$ cat src/rtl/fetch_stage_pkg.sv
// Shared constants and state encoding for the instruction-fetch stage.
package fetch_stage_pkg;

    localparam logic [31:0] FETCH_RESET_PC = 32'h0000_2000;
    localparam logic [31:0] FETCH_NOP      = 32'h0000_0013;

    typedef enum logic [1:0] {
        ST_ISSUE = 2'd0,
        ST_WAIT  = 2'd1,
        ST_DROP  = 2'd2
    } fetch_state_t;

endpackage

$ cat src/rtl/fetch_skid_buffer.sv
// One-entry holding register for a fetched {instr, pc} pair that decode could not take.
module fetch_skid_buffer
    import fetch_stage_pkg::*;
#(
    parameter int ADDR_W = 32
) (
    input  logic              clk,
    input  logic              rst_n,
    input  logic              i_load,
    input  logic              i_clear,
    input  logic [31:0]       i_instr,
    input  logic [ADDR_W-1:0] i_pc,
    output logic              o_valid,
    output logic [31:0]       o_instr,
    output logic [ADDR_W-1:0] o_pc
);

    logic              r_valid;
    logic [31:0]       r_instr;
    logic [ADDR_W-1:0] r_pc;

    // Load wins over clear; the parent never asks for both in the same cycle.
    always_ff @(posedge clk or negedge rst_n) begin
        if (!rst_n) begin
            r_valid <= 1'b0;
            r_instr <= FETCH_NOP;
            r_pc    <= '0;
        end else if (i_load) begin
            r_valid <= 1'b1;
            r_instr <= i_instr;
            r_pc    <= i_pc;
        end else if (i_clear) begin
            r_valid <= 1'b0;
        end
    end

    assign o_valid = r_valid;
    assign o_instr = r_instr;
    assign o_pc    = r_pc;

endmodule

$ cat src/rtl/fetch_stage.sv
// Instruction-fetch stage: owns the fetch PC, keeps one i-cache request in flight,
// and hands decode one instruction per cycle or a bubble, honouring stall and redirect.
module fetch_stage
    import fetch_stage_pkg::*;
#(
    parameter int                ADDR_W   = 32,
    parameter logic [ADDR_W-1:0] RESET_PC = ADDR_W'(FETCH_RESET_PC)
) (
    input  logic              clk,
    input  logic              rst_n,
    output logic [ADDR_W-1:0] icache_addr,
    output logic              icache_req,
    input  logic              icache_ready,
    input  logic              icache_valid,
    input  logic [31:0]       icache_dout,
    input  logic              stall,
    input  logic              redirect,
    input  logic [ADDR_W-1:0] redirect_pc,
    output logic [31:0]       instr,
    output logic [ADDR_W-1:0] instr_pc,
    output logic              bubble
);

    fetch_state_t      r_state;
    fetch_state_t      w_state_next;
    logic [ADDR_W-1:0] r_pc_fetch;
    logic [ADDR_W-1:0] w_pc_fetch_next;
    logic [ADDR_W-1:0] r_pc_req;
    logic              r_drop;

    logic [31:0]       r_instr;
    logic [ADDR_W-1:0] r_instr_pc;
    logic              r_bubble;

    logic              w_skid_v;
    logic [31:0]       w_skid_instr;
    logic [ADDR_W-1:0] w_skid_pc;
    logic              w_skid_load;
    logic              w_skid_clear;

    logic              w_accept;
    logic              w_resp_in;
    logic              w_deliver;
    logic              w_outstanding;

    // A full skid blocks new requests, which guarantees it can never overflow.
    always_comb begin
        icache_addr   = r_pc_fetch;
        icache_req    = rst_n && (r_state == ST_ISSUE) && !w_skid_v && !redirect;
        w_accept      = icache_req && icache_ready;
        w_resp_in     = icache_valid && !r_drop;
        w_outstanding = (r_state == ST_WAIT) || (r_state == ST_DROP);
        w_deliver     = w_resp_in && (r_state == ST_WAIT) && !redirect;
        w_skid_load   = w_deliver && (stall || w_skid_v);
        w_skid_clear  = redirect || (!stall && w_skid_v);
    end

    always_comb begin
        w_state_next    = r_state;
        w_pc_fetch_next = r_pc_fetch;
        case (r_state)
            ST_ISSUE: begin
                if (w_accept) begin
                    w_state_next    = ST_WAIT;
                    w_pc_fetch_next = r_pc_fetch + ADDR_W'(4);
                end
            end
            ST_WAIT: begin
                if (w_resp_in) w_state_next = ST_ISSUE;
            end
            ST_DROP: begin
                if (w_resp_in) w_state_next = ST_ISSUE;
            end
            default: w_state_next = ST_ISSUE;
        endcase
        // Redirect overrides everything; an in-flight response still owed becomes garbage to drop.
        if (redirect) begin
            w_pc_fetch_next = redirect_pc & ~ADDR_W'(3);
            w_state_next    = (w_outstanding && !w_resp_in) ? ST_DROP : ST_ISSUE;
        end
    end

    always_ff @(posedge clk or negedge rst_n) begin
        if (!rst_n) begin
            r_state    <= ST_ISSUE;
            r_pc_fetch <= RESET_PC;
            r_pc_req   <= RESET_PC;
            r_drop     <= 1'b1;
        end else begin
            r_state    <= w_state_next;
            r_pc_fetch <= w_pc_fetch_next;
            r_drop     <= 1'b0;
            if (w_accept) r_pc_req <= r_pc_fetch;
        end
    end

    always_ff @(posedge clk or negedge rst_n) begin
        if (!rst_n) begin
            r_instr    <= FETCH_NOP;
            r_instr_pc <= RESET_PC;
            r_bubble   <= 1'b1;
        end else if (redirect) begin
            r_bubble <= 1'b1;
        end else if (!stall) begin
            if (w_skid_v) begin
                r_instr    <= w_skid_instr;
                r_instr_pc <= w_skid_pc;
                r_bubble   <= 1'b0;
            end else if (w_deliver) begin
                r_instr    <= icache_dout;
                r_instr_pc <= r_pc_req;
                r_bubble   <= 1'b0;
            end else begin
                r_bubble <= 1'b1;
            end
        end
    end

    fetch_skid_buffer #(
        .ADDR_W (ADDR_W)
    ) u_skid (
        .clk     (clk),
        .rst_n   (rst_n),
        .i_load  (w_skid_load),
        .i_clear (w_skid_clear),
        .i_instr (icache_dout),
        .i_pc    (r_pc_req),
        .o_valid (w_skid_v),
        .o_instr (w_skid_instr),
        .o_pc    (w_skid_pc)
    );

    assign instr    = r_instr;
    assign instr_pc = r_instr_pc;
    assign bubble   = r_bubble;

endmodule
$ cat config.mk
export PLATFORM = ihp-sg13g2
export DESIGN_NAME = fetch_stage
export DESIGN_NICKNAME = d
export VERILOG_FILES = /design/src/rtl/fetch_stage_pkg.sv /design/src/rtl/fetch_skid_buffer.sv /design/src/rtl/fetch_stage.sv
export SDC_FILE = /design/constraint.sdc
export NUM_CORES = 1
export LEC_CHECK = 0
export BUFFER_PORTS_ARGS = -buffer_cell sg13g2_buf_2
export CELL_PAD_IN_SITES_DETAIL_PLACEMENT = 0
export CELL_PAD_IN_SITES_GLOBAL_PLACEMENT = 2
export CORE_ASPECT_RATIO = 2
export CORE_MARGIN = 24
export CORE_UTILIZATION = 35
export DETAILED_ROUTE_END_ITERATION = 8
export GPL_TIMING_DRIVEN = 1
export PLACE_DENSITY = 0.88
export SETUP_SLACK_MARGIN = 0.02
export SLEW_MARGIN = 20
export SYNTH_ARGS = -nofsm -noshare
export SYNTH_HDL_FRONTEND = slang
export SYNTH_HIERARCHICAL = 1
export SYNTH_SLANG_ARGS = --single-unit
$ cat constraint.sdc
create_clock -name clk -period 1.4 [get_ports clk]
set_clock_uncertainty 0.05 [all_clocks]
set_input_delay 0.21 -clock clk [delete_from_list [all_inputs] [get_ports clk]]
set_output_delay 0.21 -clock clk [all_outputs]
set_load 0.02 [all_outputs]
==> results.toml, run 1 <==
[outcome]
status = "complete, but fails checks"
violations = "fanout limit"

[synth]
ys_seq_area_share_pct = 58.7
syn_avg_cell_area_um2 = 19.3
synth_area_leaders = "dfrbpq_1 59%, mux2_1 8.2%, a21oi_1 7.0%"
netlist.area_leader.share_pct = 58.7
synth_area_um2 = 16100
synth_warnings = 4
synth-seq-cells = 193
synth.largest_area_cell = "dfrbpq_1"
synth_cells = 836
ys_types = 35

[global_route]
grt.total_usage_pct = 6.17
grt-ovfl-total = 0
antenna_found_initial = 0
grt_pass1_wl_mm = 49.1
grt_max_degree = 17
grt_pass1_vias = 7134

[worst_setup_path]
critPathSlowestCell = "and3_2"
setup.worst_path.start = "icache_addr[17]"
r2r_setup_slack_ns = 0.07
crit_type = "flop to flop"
rr_worst_depth = 7
r2r-end = "icache_addr[25]"
cp_max_fo = 8
arrival_ns = 1.44
crit_path_end_kind = "flop"
reg2reg_from = "icache_addr[17]"
cp-start-kind = "flop"
crit_required_ns = 1.51
crit_chain = "nand4_1 -> nor4_2 -> buf_8 -> and3_2 -> buf_8 -> nand4_1 -> nand3_1"
cpPeakStageDelay_ns = 0.21

[floorplan]
nWellTaps = 0
row_count = 79
initial_utilization_pct = 35.7
die_y_um = 351
boundaryPins = 168
coreArea_um2 = 45200
die_area_um2 = 70200
die-width_um = 200

[placement]
place.gp.congestion = 0.548
port_buffers = 163
pre_cts_ws_ns = -0.0195
detailed_place_hpwl_mm = 25.2

[detailed_routing]
drtIter0Drc = 246
vias = 6698
top_layer = "Metal4"
via_per_inst = 5.78
wl_metal2_mm = 16.9
metal3_length_mm = 14.6
dr.pass1.iters = 4
wirelength_mm = 32.0
ant_nets = 0
drcViolationCount = 0
post_drt_wl_per_cell_um = 27.6
wl_metal4_um = 406

[clocking]
clk_pin_slew_ns = 0.02
cts_tree = "done"
htree_levels = 5
cts_buffers = 49
clockRootBuffer = "buf_16"
clock-sinks = 193
clock_latency_ns = 0.29
cts_buffer_depth = 3

[power]
peakVddDrop_mv = 7.20
combinationalPowerShare_pct = 14.0
leakage_nw = 1680
switching_share_pct = 19.8
finalPower_w = 0.0198
power_density_nw_per_um2 = 954
p_switching_w = 0.00392
p_int_w = 0.0159
clockPowerShare_pct = 35.3
p_seq_share_pct = 50.7

[finish]
fin_nets = 1229
final_cell_mix = "194 x buf_2, 191 x dfrbpq_1, 124 x a21oi_1, 110 x buf_1, 79 x nor2_1"
fill_cells = 2645
antenna_cells = 0
drive_gt1_share_pct = 24.3
area_growth_pct = 28.9
final_common_cell = "buf_2"

[sta]
setup_violations = 0
drv_slew = 0
period_share_pct = 94.8
period_needed_ns = 1.33
hold_viol = 0
max_slew_margin_pct = 90.4
setup_ws_ns = 0.0723
fin_tns_setup_ns = 0
fmax_mhz = 753
drv_fanout = 1
whs_ns = 0.0470
rsz0062_at_grt = "true"
worst_slew_pin_slew_ns = 0.240

[flow_run]
drv_cap = 0

[min_path]
hp-start = "redirect_pc[10]"
whs_path_depth = 3
hp-class = "primary input to flop"
whs_endpoint = "icache_addr[10]"
area by class of cell:
type | instances | area [um^2] | share of cell area, %
sequential | 193 | 9460 | 45.6
multi-input combinational | 554 | 5760 | 27.8
timing repair buffer | 330 | 3120 | 15.0
clock buffer | 50 | 2230 | 10.7
inverter | 26 | 142 | 0.682
tie | 5 | 36.3 | 0.175
clock inverter | 1 | 5.44 | 0.0262
state kept, by name, summed over array words and instances, names as in the netlist, 2 cells and up:
signal / count
instr: 32
instr_pc: 32
icache_addr: 30
u_skid/o_pc: 32
r_pc_req: 30
u_skid/o_instr: 32
r_state: 2
power groups by stage:
stage                     combinational [W]  sequential (W)  clock, W
after floorplan                     0.00115          0.0104         0
after global placement              0.00281          0.0101         0
after detailed placement            0.00284          0.0101         0
after CTS                           0.00286          0.0101   0.00711
after global routing                0.00310          0.0102   0.00735
final                               0.00277          0.0100   0.00700
what timing repair did:
action                     in CTS  in global routing
gates resized for setup         0                 12
setup endpoints to repair       0                 24
hold buffers                    2                  3
hold endpoints to repair        2                  3
setup buffers                   0                  9
cells in the mapped netlist:
library cell    n
buf_4           5
and3_2          1
or2_1           2
inv_1          26
nor2_1         79
buf_8           6
or3_1           7
nand4_1        12
nor3_2          1
a21oi_1       125
nand2_1        41
tielo           1
buf_2           9
dfrbpq_1      193
and2_1          3
nor4_1          2
nor4_2          1
buf_1          37
and4_1          4
mux2_2          9
mux2_1         73
xor2_1          2
nor3_1          7
nor2b_1        73
a22oi_1        13
xnor2_1         1
and3_1          1
buf_16          4
tiehi           1
a221oi_1        1
o21ai_1        49
nand3_1        23
a21o_1          7
nand2b_1       15
nand3b_1        2
per-layer routing:
layer	up-vias	GRT usage [%]
Metal1	3679	-
Metal2	2964	15.1
Metal3	55	10.0
Metal4	0	0.0189
Metal5	-	0
worst max-delay path: cells and delay by family (launching register included):
family | cells | cell delay, ns
DFF | 1 | 0.18
buffers and inverters | 2 | 0.23
and+or+nand+nor | 5 | 0.75
metrics by stage:
| step | instance area, um^2 | cells | util [%] |
|---|---|---|---|
| after floorplan | 16100 | 839 | - |
| after global placement | 18300 | 1093 | 40.6 |
| after detailed placement | 18300 | 1094 | 40.6 |
| after CTS | 20600 | 1147 | 45.6 |
| after global routing | 20700 | 1159 | 46.0 |
| final | 20700 | 1159 | 46.0 |
worst max-delay path by stage:
stage,endpoint
finish,icache_addr[25]
global route,icache_addr[31]
CTS,instr[18]
detailed placement,instr[18]
global placement,icache_addr[31]
floorplan,icache_addr[26]
cell families (layout without fill, tap and decap cells):
kind of cell	Yosys count	after routing	synth area share [%]
AOI/OAI and AO/OA	195	195	11.3
other	2	5	0.0901
buffers and inverters	87	407	5.51
muxes	82	82	9.34
and+or+nand+nor	274	274	14.7
xor gates and xnor gates	3	3	0.270
DFF	193	193	58.7
(Power assumes the default switching activity.)
==> run 2: changes to the inputs <==
--- a/config.mk
+++ b/config.mk
@@ -5,6 +5,7 @@
 export SDC_FILE = /design/constraint.sdc
 export NUM_CORES = 1
 export LEC_CHECK = 0
+export ABC_CLOCK_PERIOD_IN_PS = 1400
 export BUFFER_PORTS_ARGS = -buffer_cell sg13g2_buf_2
 export CELL_PAD_IN_SITES_DETAIL_PLACEMENT = 0
 export CELL_PAD_IN_SITES_GLOBAL_PLACEMENT = 2
@@ -14,6 +15,7 @@
 export DETAILED_ROUTE_END_ITERATION = 8
 export GPL_TIMING_DRIVEN = 1
 export PLACE_DENSITY = 0.88
+export RECOVER_POWER = 100
 export SETUP_SLACK_MARGIN = 0.02
 export SLEW_MARGIN = 20
 export SYNTH_ARGS = -nofsm -noshare
==> run 2 against run 1 <==
- cell area is 1.3% lower
- the run still ends with fanout limit unresolved
- sequential cell count unchanged
- critical endpoint unchanged
- critical path depth stayed put
==> results.toml, run 2 (synthesis gave the netlist of run 1 again) <==
[outcome]
status = "complete, but fails checks"
violations = "fanout limit"

[global_route]
use_metal4_pct = 0.0189
use_metal2_pct = 15.1
grt.total_usage_pct = 6.17
grt-ovfl-total = 0
grt_max_degree = 17
grt.busiest_layer = "Metal2"
grt_pass1_wl_mm = 49.1
use_metal3_pct = 10.0
antenna_found_initial = 0
grt_pass1_vias = 7134

[floorplan]
coreArea_um2 = 45200
die_area_um2 = 70200
initial_utilization_pct = 35.7
row_count = 79
nWellTaps = 0
die-width_um = 200
boundaryPins = 168
die_y_um = 351

[clocking]
htree_levels = 5
clk_pin_slew_ns = 0.02
cts_buffers = 49
clockRootBuffer = "buf_16"
clock-sinks = 193
cts_buffer_depth = 3
cts_tree = "done"
clock_latency_ns = 0.29

[finish]
final_cells = 1159
stdcell_area_um2 = 20500
final_common_cell = "buf_1"
fin_nets = 1229
finalCoreUtilization_pct = 45.3
drive_gt1_share_pct = 14.5
fill_cells = 2700
antenna_cells = 0
area_growth_pct = 27.1
final_cell_mix = "223 x buf_1, 191 x dfrbpq_1, 124 x a21oi_1, 87 x buf_2, 79 x nor2_1"

[placement]
dpl_cell_area_um2 = 18300
dp.cells = 1094
detailed_place_hpwl_mm = 25.2
port_buffers = 163
place.gp.congestion = 0.548

[worst_setup_path]
arrival_ns = 1.44
crit_path_end_kind = "flop"
rr_worst_depth = 7
cp_max_fo = 8
r2r-end = "icache_addr[25]"
r2r_setup_slack_ns = 0.08
crit_required_ns = 1.51
reg2reg_from = "icache_addr[17]"
crit_type = "flop to flop"
cp-start-kind = "flop"

[sta]
max_slew_margin_pct = 90.2
period_share_pct = 94.4
drv_fanout = 1
period_needed_ns = 1.32
setup_violations = 0
drv_slew = 0
fmax_mhz = 757
rsz0062_at_grt = "true"
hold_viol = 0
worst_slew_pin_slew_ns = 0.245

[flow_run]
drv_cap = 0

[detailed_routing]
vias = 6674
post_drt_wl_per_cell_um = 27.4
ant_nets = 0
drcViolationCount = 0
dr.pass1.iters = 4
drtIter0Drc = 256
wirelength_mm = 31.8
via_per_inst = 5.76

[min_path]
hp-class = "primary input to flop"
hp-start = "redirect_pc[10]"
whs_endpoint = "icache_addr[10]"
whs_path_depth = 3

[power]
peakVddDrop_mv = 6.90
power_density_nw_per_um2 = 957
leakage_nw = 1680
==> run 2: what timing repair did <==
action                     4_1_cts  5_1_grt
resized for setup                0       12
setup endpoints to repair        0       24
hold buffers                     2        3
hold endpoints to repair         2        3
setup buffers                    0        9
==> run 2: critical path, cell delays in order, from the launching register on <==
cell	delay (ns)
dfrbpq_1	0.17
nand4_1	0.15
nor4_2	0.20
buf_8	0.13
and3_2	0.21
buf_8	0.11
nand4_1	0.11
nand3_1	0.07
==> run 2: stage by stage <==
stage | setup TNS [ns] | setup slack, ns | hold WS, ns | total power [W]
detailed placement | -0.0260 | -0.0195 | 0.238 | 0.0129
floorplan | 0 | 0.00942 | 0.220 | 0.0116
global placement | 0 | 0.0250 | 0.231 | 0.0129
global route | -0.185 | -0.0384 | 0.0192 | 0.0204
CTS | 0 | 0.0351 | 0.000179 | 0.0200
finish | 0 | 0.0790 | 0.0467 | 0.0196
==> run 2: worst max path at each step <==
stage | slack (ns) | from | to
3_3_place_gp | 0.02 | rst_n | icache_addr[31]
4_1_cts | 0.04 | u_skid/o_valid | instr[18]
3_5_place_dp | -0.02 | redirect | instr[18]
5_1_grt | -0.04 | icache_addr[8] | icache_addr[31]
2_1_floorplan | 0.009 | icache_addr[15] | icache_addr[26]
6_report | 0.08 | icache_addr[17] | icache_addr[25]
==> run 2: final cells by class <==
cell class                 count  area [um^2]  area share (%)
timing repair buffer         330         2840            13.9
sequential                   193         9460            46.2
clock buffer                  50         2230            10.9
inverter                      26          142           0.691
multi-input combinational    554         5760            28.1
clock inverter                 1         5.44          0.0266
tie                            5         36.3           0.177
==> run 2: routing by layer <==
layer   wire length (um)  up-vias
Metal1                 -     3685
Metal2             16900     2941
Metal3             14500       48
Metal4               389        0
Metal5                 0        -
==> run 2: power by group <==
part	switching [W]	internal, W
clock	0.00192	0.00508
combinational	0.00147	0.00111
sequential	0.000506	0.00951
total	0.00390	0.0157
==> run 3: changes to the inputs <==
--- a/config.mk
+++ b/config.mk
@@ -5,16 +5,15 @@
 export SDC_FILE = /design/constraint.sdc
 export NUM_CORES = 1
 export LEC_CHECK = 0
-export ABC_CLOCK_PERIOD_IN_PS = 1400
+export ABC_CLOCK_PERIOD_IN_PS = 1500
 export BUFFER_PORTS_ARGS = -buffer_cell sg13g2_buf_2
 export CELL_PAD_IN_SITES_DETAIL_PLACEMENT = 0
 export CELL_PAD_IN_SITES_GLOBAL_PLACEMENT = 2
 export CORE_ASPECT_RATIO = 2
 export CORE_MARGIN = 24
-export CORE_UTILIZATION = 35
+export CORE_UTILIZATION = 39
 export DETAILED_ROUTE_END_ITERATION = 8
-export GPL_TIMING_DRIVEN = 1
-export PLACE_DENSITY = 0.88
+export PLACE_DENSITY = 0.93
 export RECOVER_POWER = 100
 export SETUP_SLACK_MARGIN = 0.02
 export SLEW_MARGIN = 20
==> constraint.sdc (replaced) <==
create_clock -name clk -period 1.5 [get_ports clk]
set_clock_uncertainty 0.05 [all_clocks]
set_input_delay 0.225 -clock clk [delete_from_list [all_inputs] [get_ports clk]]
set_output_delay 0.225 -clock clk [all_outputs]
set_load 0.02 [all_outputs]
==> run 3 against run 2 <==
- the flow still finishes with violations (fanout limit)
- clock-buffer cell count fell by 1
- highest routed layer unchanged
- combinational power fell by 6%
- final cell count is 1.7% lower
- sequential cell count is the same
==> results.toml, run 3 (synthesis gave the netlist of run 1 again) <==
[detailed_routing]
drtIter0Drc = 319
dr.pass1.iters = 5
via_per_inst = 5.89
vias = 6710
drcViolationCount = 0
ant_nets = 0
post_drt_wl_per_cell_um = 28.0
wirelength_mm = 31.9

[placement]
dp.cells = 1085
detailed_place_hpwl_mm = 25.1
pre_cts_ws_ns = 0.0525
port_buffers = 163
place.gp.congestion = 0.521
dpl_cell_area_um2 = 18100

[flow_run]
drv_cap = 0

[finish]
drive_gt1_share_pct = 12.8
area_growth_pct = 25.1
antenna_cells = 0
fill_cells = 2368
final_cells = 1139
fin_nets = 1210
final_cell_mix = "226 x buf_1, 193 x dfrbpq_1, 125 x a21oi_1, 77 x nor2_1, 75 x buf_2"
final_common_cell = "buf_1"
stdcell_area_um2 = 20100

[outcome]
status = "complete, but fails checks"
violations = "fanout limit"

[power]
power_density_nw_per_um2 = 910
leakage_nw = 1420
peakVddDrop_mv = 21.5

[sta]
hold_viol = 0
period_share_pct = 91.0
drv_slew = 0
period_needed_ns = 1.36
fmax_mhz = 733
drv_fanout = 1
max_slew_margin_pct = 89.6
fin_tns_setup_ns = 0
setup_violations = 0
worst_slew_pin_slew_ns = 0.261
setup_ws_ns = 0.135
rsz0062_at_grt = "false"

[worst_setup_path]
cp_num_buf_inv = 5
critPathSlowestCell = "buf_1"
cp_max_fo = 8
cpMostUsedCell = "buf_1"
crit_type = "primary input to asynchronous set/reset pin"
arrival_ns = 1.42
setup.worst_path.start = "rst_n"
crit_path_end_kind = "asynchronous set/reset pin"
cp-start-kind = "primary input"
cpPeakStageDelay_ns = 0.26
reg2reg_from = "u_skid/o_valid"
cpLargestDelayFamily = "buffers and inverters"
crit_required_ns = 1.56
crit_chain = "buf_1 -> buf_1 -> buf_1 -> buf_1 -> buf_1"

[clocking]
htree_levels = 5
cts_tree = "done"
cts_buffers = 49
clock-sinks = 193
cts_buffer_depth = 3
clock_latency_ns = 0.29
clockRootBuffer = "buf_16"
clk_pin_slew_ns = 0.02

[floorplan]
nWellTaps = 0
die-width_um = 192
initial_utilization_pct = 39.6
boundaryPins = 168
die_y_um = 335
row_count = 75
die_area_um2 = 64300
coreArea_um2 = 40700

[global_route]
grt-ovfl-total = 0
grt_max_degree = 17
grt.total_usage_pct = 6.72
antenna_found_initial = 0
grt_pass1_wl_mm = 48.9
grt_pass1_vias = 7119

[min_path]
hp-class = "primary input to flop"
hp-start = "icache_dout[1]"
==> run 3: cell types whose count changed in the layout (fill, tap and decap cells not counted) <==
cell           previous run  this run
dfrbpq_2                  2         0
nor3_1                    6         7
a21oi_2                   1         0
buf_2                    87        75
a21oi_1                 124       125
dfrbpq_1                191       193
buf_1                   223       226
nor3_2                    2         1
nor2_2                    0         2
buf_8                    14         6
dlygate4sd3_1             5         2
nor2_1                   79        77
==> run 3: final timing paths <==
check / to / slack [ns] / depth (start not counted)
worst max-delay path: u_skid/o_instr[31] / 0.14 / 5
worst min-delay path: u_skid/o_instr[1] / 0.04 / 2
worst max register to register: u_skid/o_pc[2] / 0.14 / 7
worst min register to register: instr_pc[0] / 0.24 / 2
max in group clk: u_skid/o_pc[2] / 0.14 / 7
min in group asynchronous: r_drop / 0.26 / 1
==> run 3: metrics by stage <==
step / util, % / power (W) / hold slack [ns]
after floorplan: - / 0.0108 / 0.220
after global placement: 44.5 / 0.0120 / 0.231
after detailed placement: 44.5 / 0.0121 / 0.240
after CTS: 49.9 / 0.0187 / 0.00262
after global routing: 49.5 / 0.0191 / 0.00170
final: 49.5 / 0.0183 / 0.0369
==> run 3: cell type report <==
type,instances,area [um^2],share of cell area [%]
clock buffer,49,2220,11.0
inverter,26,142,0.703
tie,5,36.3,0.180
timing repair buffer,311,2520,12.5
clock inverter,1,5.44,0.0270
sequential,193,9450,47.0
multi-input combinational,554,5750,28.6
==> run 3: per-layer routing <==
layer | GRT usage, % | vias up | routed length (um) | share of wire, %
Metal5 | 0 | - | 0 | 0
Metal2 | 17.6 | 3001 | 18000 | 56
Metal1 | - | 3641 | - | -
Metal3 | 10.1 | 68 | 13500 | 42
Metal4 | 0 | 0 | 358 | 1.1
==> run 3: where the power goes <==
group	internal, W	switching (W)
Sequential	0.00887	0.000477
Combinational	0.00102	0.00141
Clock	0.00473	0.00181
==> run 3: worst reg2reg max path: stages (launching register included) <==
cell,delay [ns]
dfrbpq_1,0.20
buf_1,0.17
o21ai_1,0.10
nor2_1,0.12
buf_8,0.12
buf_8,0.09
buf_1,0.18
mux2_2,0.22
==> run 3: timing repair <==
item                       4_1_cts  5_1_grt
hold buffers                     0        2
resized for setup                0        2
setup buffers                    0        2
hold endpoints to repair         0        2
setup endpoints to repair        0       10
